<file path="src/rtl/port_uart_tx_if.sv">
// Port-side bus between byter's decoded OUT/IN port logic and the UART transmit stage.
// The master drives the write strobe and data; the slave returns the pollable status.
interface port_uart_tx_if;
  logic       wr_en;
  logic [7:0] wr_data;
  logic       clr_ovf;
  logic [7:0] status;
  logic       busy;
  logic       full;
  logic       empty;

  modport master (
    output wr_en, wr_data, clr_ovf,
    input  status, busy, full, empty
  );

  modport slave (
    input  wr_en, wr_data, clr_ovf,
    output status, busy, full, empty
  );
endinterface

</file>
<file path="src/rtl/port_uart_tx.sv">
// Byte FIFO feeding an 8N1 serial transmitter.
// Frames run back to back whenever the FIFO still holds data at the end of a stop bit.
module port_uart_tx #(
  parameter int CLKS_PER_BIT = 16,
  parameter int FIFO_DEPTH   = 4
) (
  input  logic          clk,
  input  logic          reset,
  port_uart_tx_if.slave bus,
  output logic          tx
);
  localparam int PW = $clog2(FIFO_DEPTH);
  localparam int CW = PW + 1;
  localparam int BW = $clog2(CLKS_PER_BIT);
  localparam logic [BW-1:0] BAUD_LAST = BW'(CLKS_PER_BIT - 1);
  localparam logic [CW-1:0] DEPTH_C   = CW'(FIFO_DEPTH);

  typedef enum logic [1:0] {IDLE, START, DATA, STOP} state_t;

  state_t        state;
  logic [7:0]    mem [FIFO_DEPTH];
  logic [PW-1:0] wr_ptr;
  logic [PW-1:0] rd_ptr;
  logic [CW-1:0] count;
  logic          overflow;
  logic [7:0]    shift;
  logic [BW-1:0] baud;
  logic [2:0]    bit_idx;

  logic full;
  logic empty;
  logic baud_tc;
  logic pop;
  logic push;
  logic drop;

  assign full    = (count == DEPTH_C);
  assign empty   = (count == '0);
  assign baud_tc = (baud == BAUD_LAST);
  assign pop     = !empty && ((state == IDLE) || ((state == STOP) && baud_tc));
  // A pop in the same cycle frees a slot, so a write to a full FIFO is still accepted.
  assign push    = bus.wr_en && (!full || pop);
  assign drop    = bus.wr_en && full && !pop;

  assign bus.full   = full;
  assign bus.empty  = empty;
  assign bus.busy   = (state != IDLE) || !empty;
  assign bus.status = {5'b0, overflow, full, bus.busy};

  always_ff @(posedge clk) begin
    if (push) begin
      mem[wr_ptr] <= bus.wr_data;
    end
  end

  always_ff @(posedge clk or negedge reset) begin
    if (!reset) begin
      wr_ptr   <= '0;
      rd_ptr   <= '0;
      count    <= '0;
      overflow <= 1'b0;
    end else begin
      if (push) begin
        wr_ptr <= wr_ptr + PW'(1);
      end
      if (pop) begin
        rd_ptr <= rd_ptr + PW'(1);
      end
      if (push && !pop) begin
        count <= count + CW'(1);
      end else if (pop && !push) begin
        count <= count - CW'(1);
      end
      // A new overflow takes priority over a clear in the same cycle.
      if (drop) begin
        overflow <= 1'b1;
      end else if (bus.clr_ovf) begin
        overflow <= 1'b0;
      end
    end
  end

  always_ff @(posedge clk or negedge reset) begin
    if (!reset) begin
      state   <= IDLE;
      tx      <= 1'b1;
      shift   <= '0;
      baud    <= '0;
      bit_idx <= '0;
    end else begin
      if (state != IDLE) begin
        baud <= baud_tc ? '0 : baud + BW'(1);
      end
      case (state)
        IDLE: begin
          baud    <= '0;
          bit_idx <= '0;
          tx      <= 1'b1;
          if (pop) begin
            shift <= mem[rd_ptr];
            state <= START;
            tx    <= 1'b0;
          end
        end
        START: begin
          if (baud_tc) begin
            state <= DATA;
            tx    <= shift[0];
          end
        end
        DATA: begin
          if (baud_tc) begin
            shift <= shift >> 1;
            if (bit_idx == 3'd7) begin
              bit_idx <= '0;
              state   <= STOP;
              tx      <= 1'b1;
            end else begin
              bit_idx <= bit_idx + 3'd1;
              tx      <= shift[1];
            end
          end
        end
        STOP: begin
          if (baud_tc) begin
            if (pop) begin
              shift <= mem[rd_ptr];
              state <= START;
              tx    <= 1'b0;
            end else begin
              state <= IDLE;
              tx    <= 1'b1;
            end
          end
        end
        default: begin
          state <= IDLE;
          tx    <= 1'b1;
        end
      endcase
    end
  end
endmodule
</file>
<file path="src/flat_wrapper.sv">
// flat-port wrapper written by rule: the top's interface ports become plain ports
module port_uart_tx_flat 
#(
  parameter int CLKS_PER_BIT = 16,
  parameter int FIFO_DEPTH   = 4
)
  (clk, reset, tx, bus_wr_en, bus_wr_data, bus_clr_ovf, bus_status, bus_busy, bus_full, bus_empty);
  port_uart_tx_if bus_i ();
  input  logic clk;
  input  logic reset;
  output logic tx;
  input wire logic [$bits(bus_i.wr_en)-1:0] bus_wr_en;
  input wire logic [$bits(bus_i.wr_data)-1:0] bus_wr_data;
  input wire logic [$bits(bus_i.clr_ovf)-1:0] bus_clr_ovf;
  output wire logic [$bits(bus_i.status)-1:0] bus_status;
  output wire logic [$bits(bus_i.busy)-1:0] bus_busy;
  output wire logic [$bits(bus_i.full)-1:0] bus_full;
  output wire logic [$bits(bus_i.empty)-1:0] bus_empty;
  assign bus_i.wr_en = bus_wr_en;
  assign bus_i.wr_data = bus_wr_data;
  assign bus_i.clr_ovf = bus_clr_ovf;
  assign bus_status = bus_i.status;
  assign bus_busy = bus_i.busy;
  assign bus_full = bus_i.full;
  assign bus_empty = bus_i.empty;
  port_uart_tx #(.CLKS_PER_BIT(CLKS_PER_BIT), .FIFO_DEPTH(FIFO_DEPTH)) u_core (.clk(clk), .reset(reset), .bus(bus_i), .tx(tx));
endmodule
</file>
<file path="config.mk">
export PLATFORM = asap7
export DESIGN_NAME = port_uart_tx_flat
export DESIGN_NICKNAME = d
export VERILOG_FILES = /design/src/rtl/port_uart_tx_if.sv /design/src/rtl/port_uart_tx.sv /design/src/flat_wrapper.sv
export SDC_FILE = /design/constraint.sdc
export NUM_CORES = 1
export LEC_CHECK = 0
export BUFFER_PORTS_ARGS = -buffer_cell BUFx2_ASAP7_75t_R
export CAP_MARGIN = 20
export CORE_ASPECT_RATIO = 1.2
export CORE_UTILIZATION = 55
export CORNER = BC
export CTS_CLUSTER_SIZE = 12
export DETAILED_ROUTE_END_ITERATION = 6
export GPL_TIMING_DRIVEN = 1
export PLACE_DENSITY_LB_ADDON = 0.08
export SLEW_MARGIN = 10
export SYNTH_ARGS = -nofsm -noshare
export SYNTH_HDL_FRONTEND = slang
export SYNTH_SLANG_ARGS = --single-unit
</file>
<file path="constraint.sdc">
# times in ps, capacitances in fF
create_clock -name clk -period 344 [get_ports clk]
set_clock_uncertainty 10 [all_clocks]
set_input_delay 0 -clock clk [delete_from_list [all_inputs] [get_ports clk]]
set_output_delay 0 -clock clk [all_outputs]
set_load 0.5 [all_outputs]
</file>
==> impl_metrics.csv <==
group,metric,value,unit
clocking,tritoncts,"done",
synthesis,ys_seq_area_share,40.9,%
critical_path,end_kind,"register",
route,wirelength,811,microns
finish,fin_area,53.2,sq um
sta,period_share,69.8,%
synthesis,synth.cell_area,46.9,sq um
min_path,hp-class,"in -> reg",
place,pre_cts_slack,108,ps
outcome,outcome,"complete, no violations",
floorplan,die_w,10.4,microns
route,drt_iter0_markers,56,
finish,nets,426,
critical_path,r2r_cells,5,
sta,finalSetupViolations,0,
clocking,cts_sinks,58,
clocking,clk_pin_slew,21,ps
place,gp_congestion,0.538,
synthesis,syn_inst,353,
sta,max-slew-margin-rel,46.3,%
grt,use_m2,19.0,%
critical_path,critPathKind,"reg -> reg",
route,num_vias,3313,
clocking,cts_made_buffers,9,
grt,grt_pass1_vias,3067,
floorplan,die_h,12.1,microns
min_path,holdPathEnd,"u_core.mem[3][6]$_DFFE_PP_",
route,post_drt_wl_per_cell,1.65,microns
sta,fin_crit,240,ps
clocking,clk_latency,44,ps
critical_path,crit_required,368,ps
place,dp_hpwl,554,microns
sta,final.hold.worst_slack,5.89,ps
sta,hold_violations,0,
min_path,hp-start,"bus_wr_data[6]",
critical_path,crit_arrival,264,ps
floorplan,ios,24,
finish,diodes,0,
critical_path,r2r_slack,104,ps
sta,drv_slew,0,
route,postRouteAntennaNets,0,
sta,rsz0062_at_grt,"no",
synthesis,synth_warnings,1,
clocking,root_buffer,"BUFx2",
critical_path,timing.rr.end,"u_core.mem[2][6]$_DFFE_PP_",
grt,overflow,0,
grt,grt_use_m3,16.7,%
clocking,htreeDepth,3,
grt,grt_util_all_layers,8.40,%
grt,grt_pass1_wl,1400,microns
route,firstDrtPassIters,4,
critical_path,start_kind,"register",
finish,drive_above_1_share,38.2,%
job,max_cap_violations,0,
power_and_ir_drop,p_leak,30.8,nW
sta,post-route-worst-setup-slack,104,ps
power_and_ir_drop,total_power,881,uW
sta,fmax,4.16,GHz
power_and_ir_drop,max-vdd-ir-drop,3.70,mV
route,drc_errors,0,
floorplan,core,83.6,sq um
grt,grt_max_degree,41,
sta,worst_slew_pin_slew,172,ps
place,dpl-instance-area,49.5,sq um
finish,area_growth_syn_to_layout,13.4,%
floorplan,start_util,56.1,%
floorplan,num_rows,37,
synthesis,yosysUniqueCellTypes,40,
floorplan,dieArea,126,sq um
grt,grt-busiest-layer,"M2",
grt,grtUsagem4,1.75,%
sta,final.setup.tns,0,ps
clocking,cts_buffer_depth,2,
route,vias_per_cell,6.72,
critical_path,r2r_start,"u_core.count[0]$_DFFE_PN0P_",
power_and_ir_drop,power.density,16600,nW/um^2
synthesis,avgSynthCellArea,0.133,sq um
min_path,min_path_cells,5,
critical_path,worstPathMaxFanout,22,
finish,nFillCells,465,
synthesis,synth-seq-cells,58,
place,port_buffers,18,
==> per-stage QoR <==
| step | cells | util [%] |
|---|---|---|
| global route | 493 | 63.6 |
| global placement | 447 | 59.2 |
| finish | 493 | 63.6 |
| floorplan | 382 | - |
| detailed placement | 447 | 59.2 |
| CTS | 493 | 63.6 |
==> cells by family after synthesis <==
family / after synthesis / share of synthesized area (%)
fa+ha+maj: 1 / 0.280
compound gates: 136 / 33.1
flops: 58 / 40.9
buf+inv: 87 / 10.7
xor+xnor: 8 / 2.83
other cells: 2 / 0.187
simple gates: 61 / 12.0
==> placed cells by master (no fill, tap or decap), drive strengths merged, types with 8 or more instances in the layout <==
| master | instances |
|---|---|
| NAND2 | 25 |
| OA211 | 52 |
| DFFASRHQN | 26 |
| AO21 | 42 |
| BUF | 67 |
| AOI21 | 8 |
| OAI21 | 11 |
| INV | 57 |
| OA21 | 10 |
| OR3 | 8 |
| AND3 | 13 |
| TIEHI | 26 |
| DFFHQN | 32 |
==> synth_stat cells, drive strengths merged <==
cell       instances  area share, %
AND2               7            1.3
AND3              13            2.4
AO21              42            7.9
AO221              2           0.65
AO32               1           0.25
AOI21              8            2.0
AOI211             2           0.75
AOI221             1           0.44
BUF               31            5.3
DFFASRHQN         26             21
DFFHQN            32             20
INV               56            5.3
MAJ                1           0.28
NAND2             25            4.9
NAND3              1           0.34
NOR2               2           0.37
OA21              10            2.2
OA211             52             13
OA31               7            3.3
OAI21             11            2.7
OR2                1           0.19
OR3                8            1.5
OR4                3           0.68
OR5                1           0.25
TIEHI              1          0.093
TIELO              1          0.093
XNOR2              6            2.1
XOR2               2           0.72
==> how the worst max path moves through the flow <==
| stage | cells after the start | slack (ps) | from | endpoint |
|---|---|---|---|---|
| after floorplan | 5 | 152 | u_core.baud[0]$_DFF_PN0_ | u_core.count[0]$_DFFE_PN0P_ |
| after global placement | 5 | 111 | u_core.state[1]$_DFFE_PN0P_ | u_core.mem[2][0]$_DFFE_PP_ |
| after detailed placement | 5 | 108 | u_core.state[1]$_DFFE_PN0P_ | u_core.mem[2][4]$_DFFE_PP_ |
| after CTS | 4 | 108 | u_core.count[0]$_DFFE_PN0P_ | bus_status[1] |
| after global routing | 5 | 97 | u_core.count[0]$_DFFE_PN0P_ | u_core.mem[2][6]$_DFFE_PP_ |
| final | 5 | 104 | u_core.count[0]$_DFFE_PN0P_ | u_core.mem[2][6]$_DFFE_PP_ |
==> power by group <==
group	total, mW	leakage [nW]	switching, mW	internal, mW
sequential	0.414	7.80	0.0546	0.359
combinational	0.289	21.9	0.140	0.149
clock	0.178	1.04	0.0918	0.0864
total	0.881	30.8	0.286	0.595
==> worst max-delay path: stages, from the launching register on <==
cell and delay (ps):
DFFASRHQNx1 63, INVx2 13, OR3x1 64, BUFx3 38, OA211x2 25, AOI21x1 9
==> registers in the layout (all words and copies together), names as in the netlist <==
register         cells
u_core.mem          32
u_core.shift         8
u_core.baud          4
u_core.bit_idx       3
u_core.count         3
u_core.rd_ptr        2
u_core.state         2
u_core.wr_ptr        2
u_core.overflow      1
u_core.tx            1
==> metal layers <==
metal | wire length, microns | part of all wire [%]
M3 | 413 | 51
M2 | 317 | 39
M6 | 0 | 0
M4 | 52 | 6.4
M7 | 0 | 0
M5 | 28 | 3.5
==> cell type report <==
cell class	instances	area (sq um)	share of cell area (%)
clock inverter	1	0.0729	0.137
clock buffer	15	1.40	2.63
multi-input combinational	206	22.6	42.5
timing repair buffer	52	3.91	7.35
tie	31	1.36	2.55
tap	74	2.16	4.06
inverter	56	2.51	4.72
sequential	58	19.2	36.1
==> what timing repair did <==
action / 4_1_cts / 5_1_grt
gates resized for setup: 0 / 0
hold buffers: 30 / 0
setup buffers: 0 / 0
endpoints found under the hold margin: 64 / 0
No activity file was read; power rests on OpenSTA's default activity.
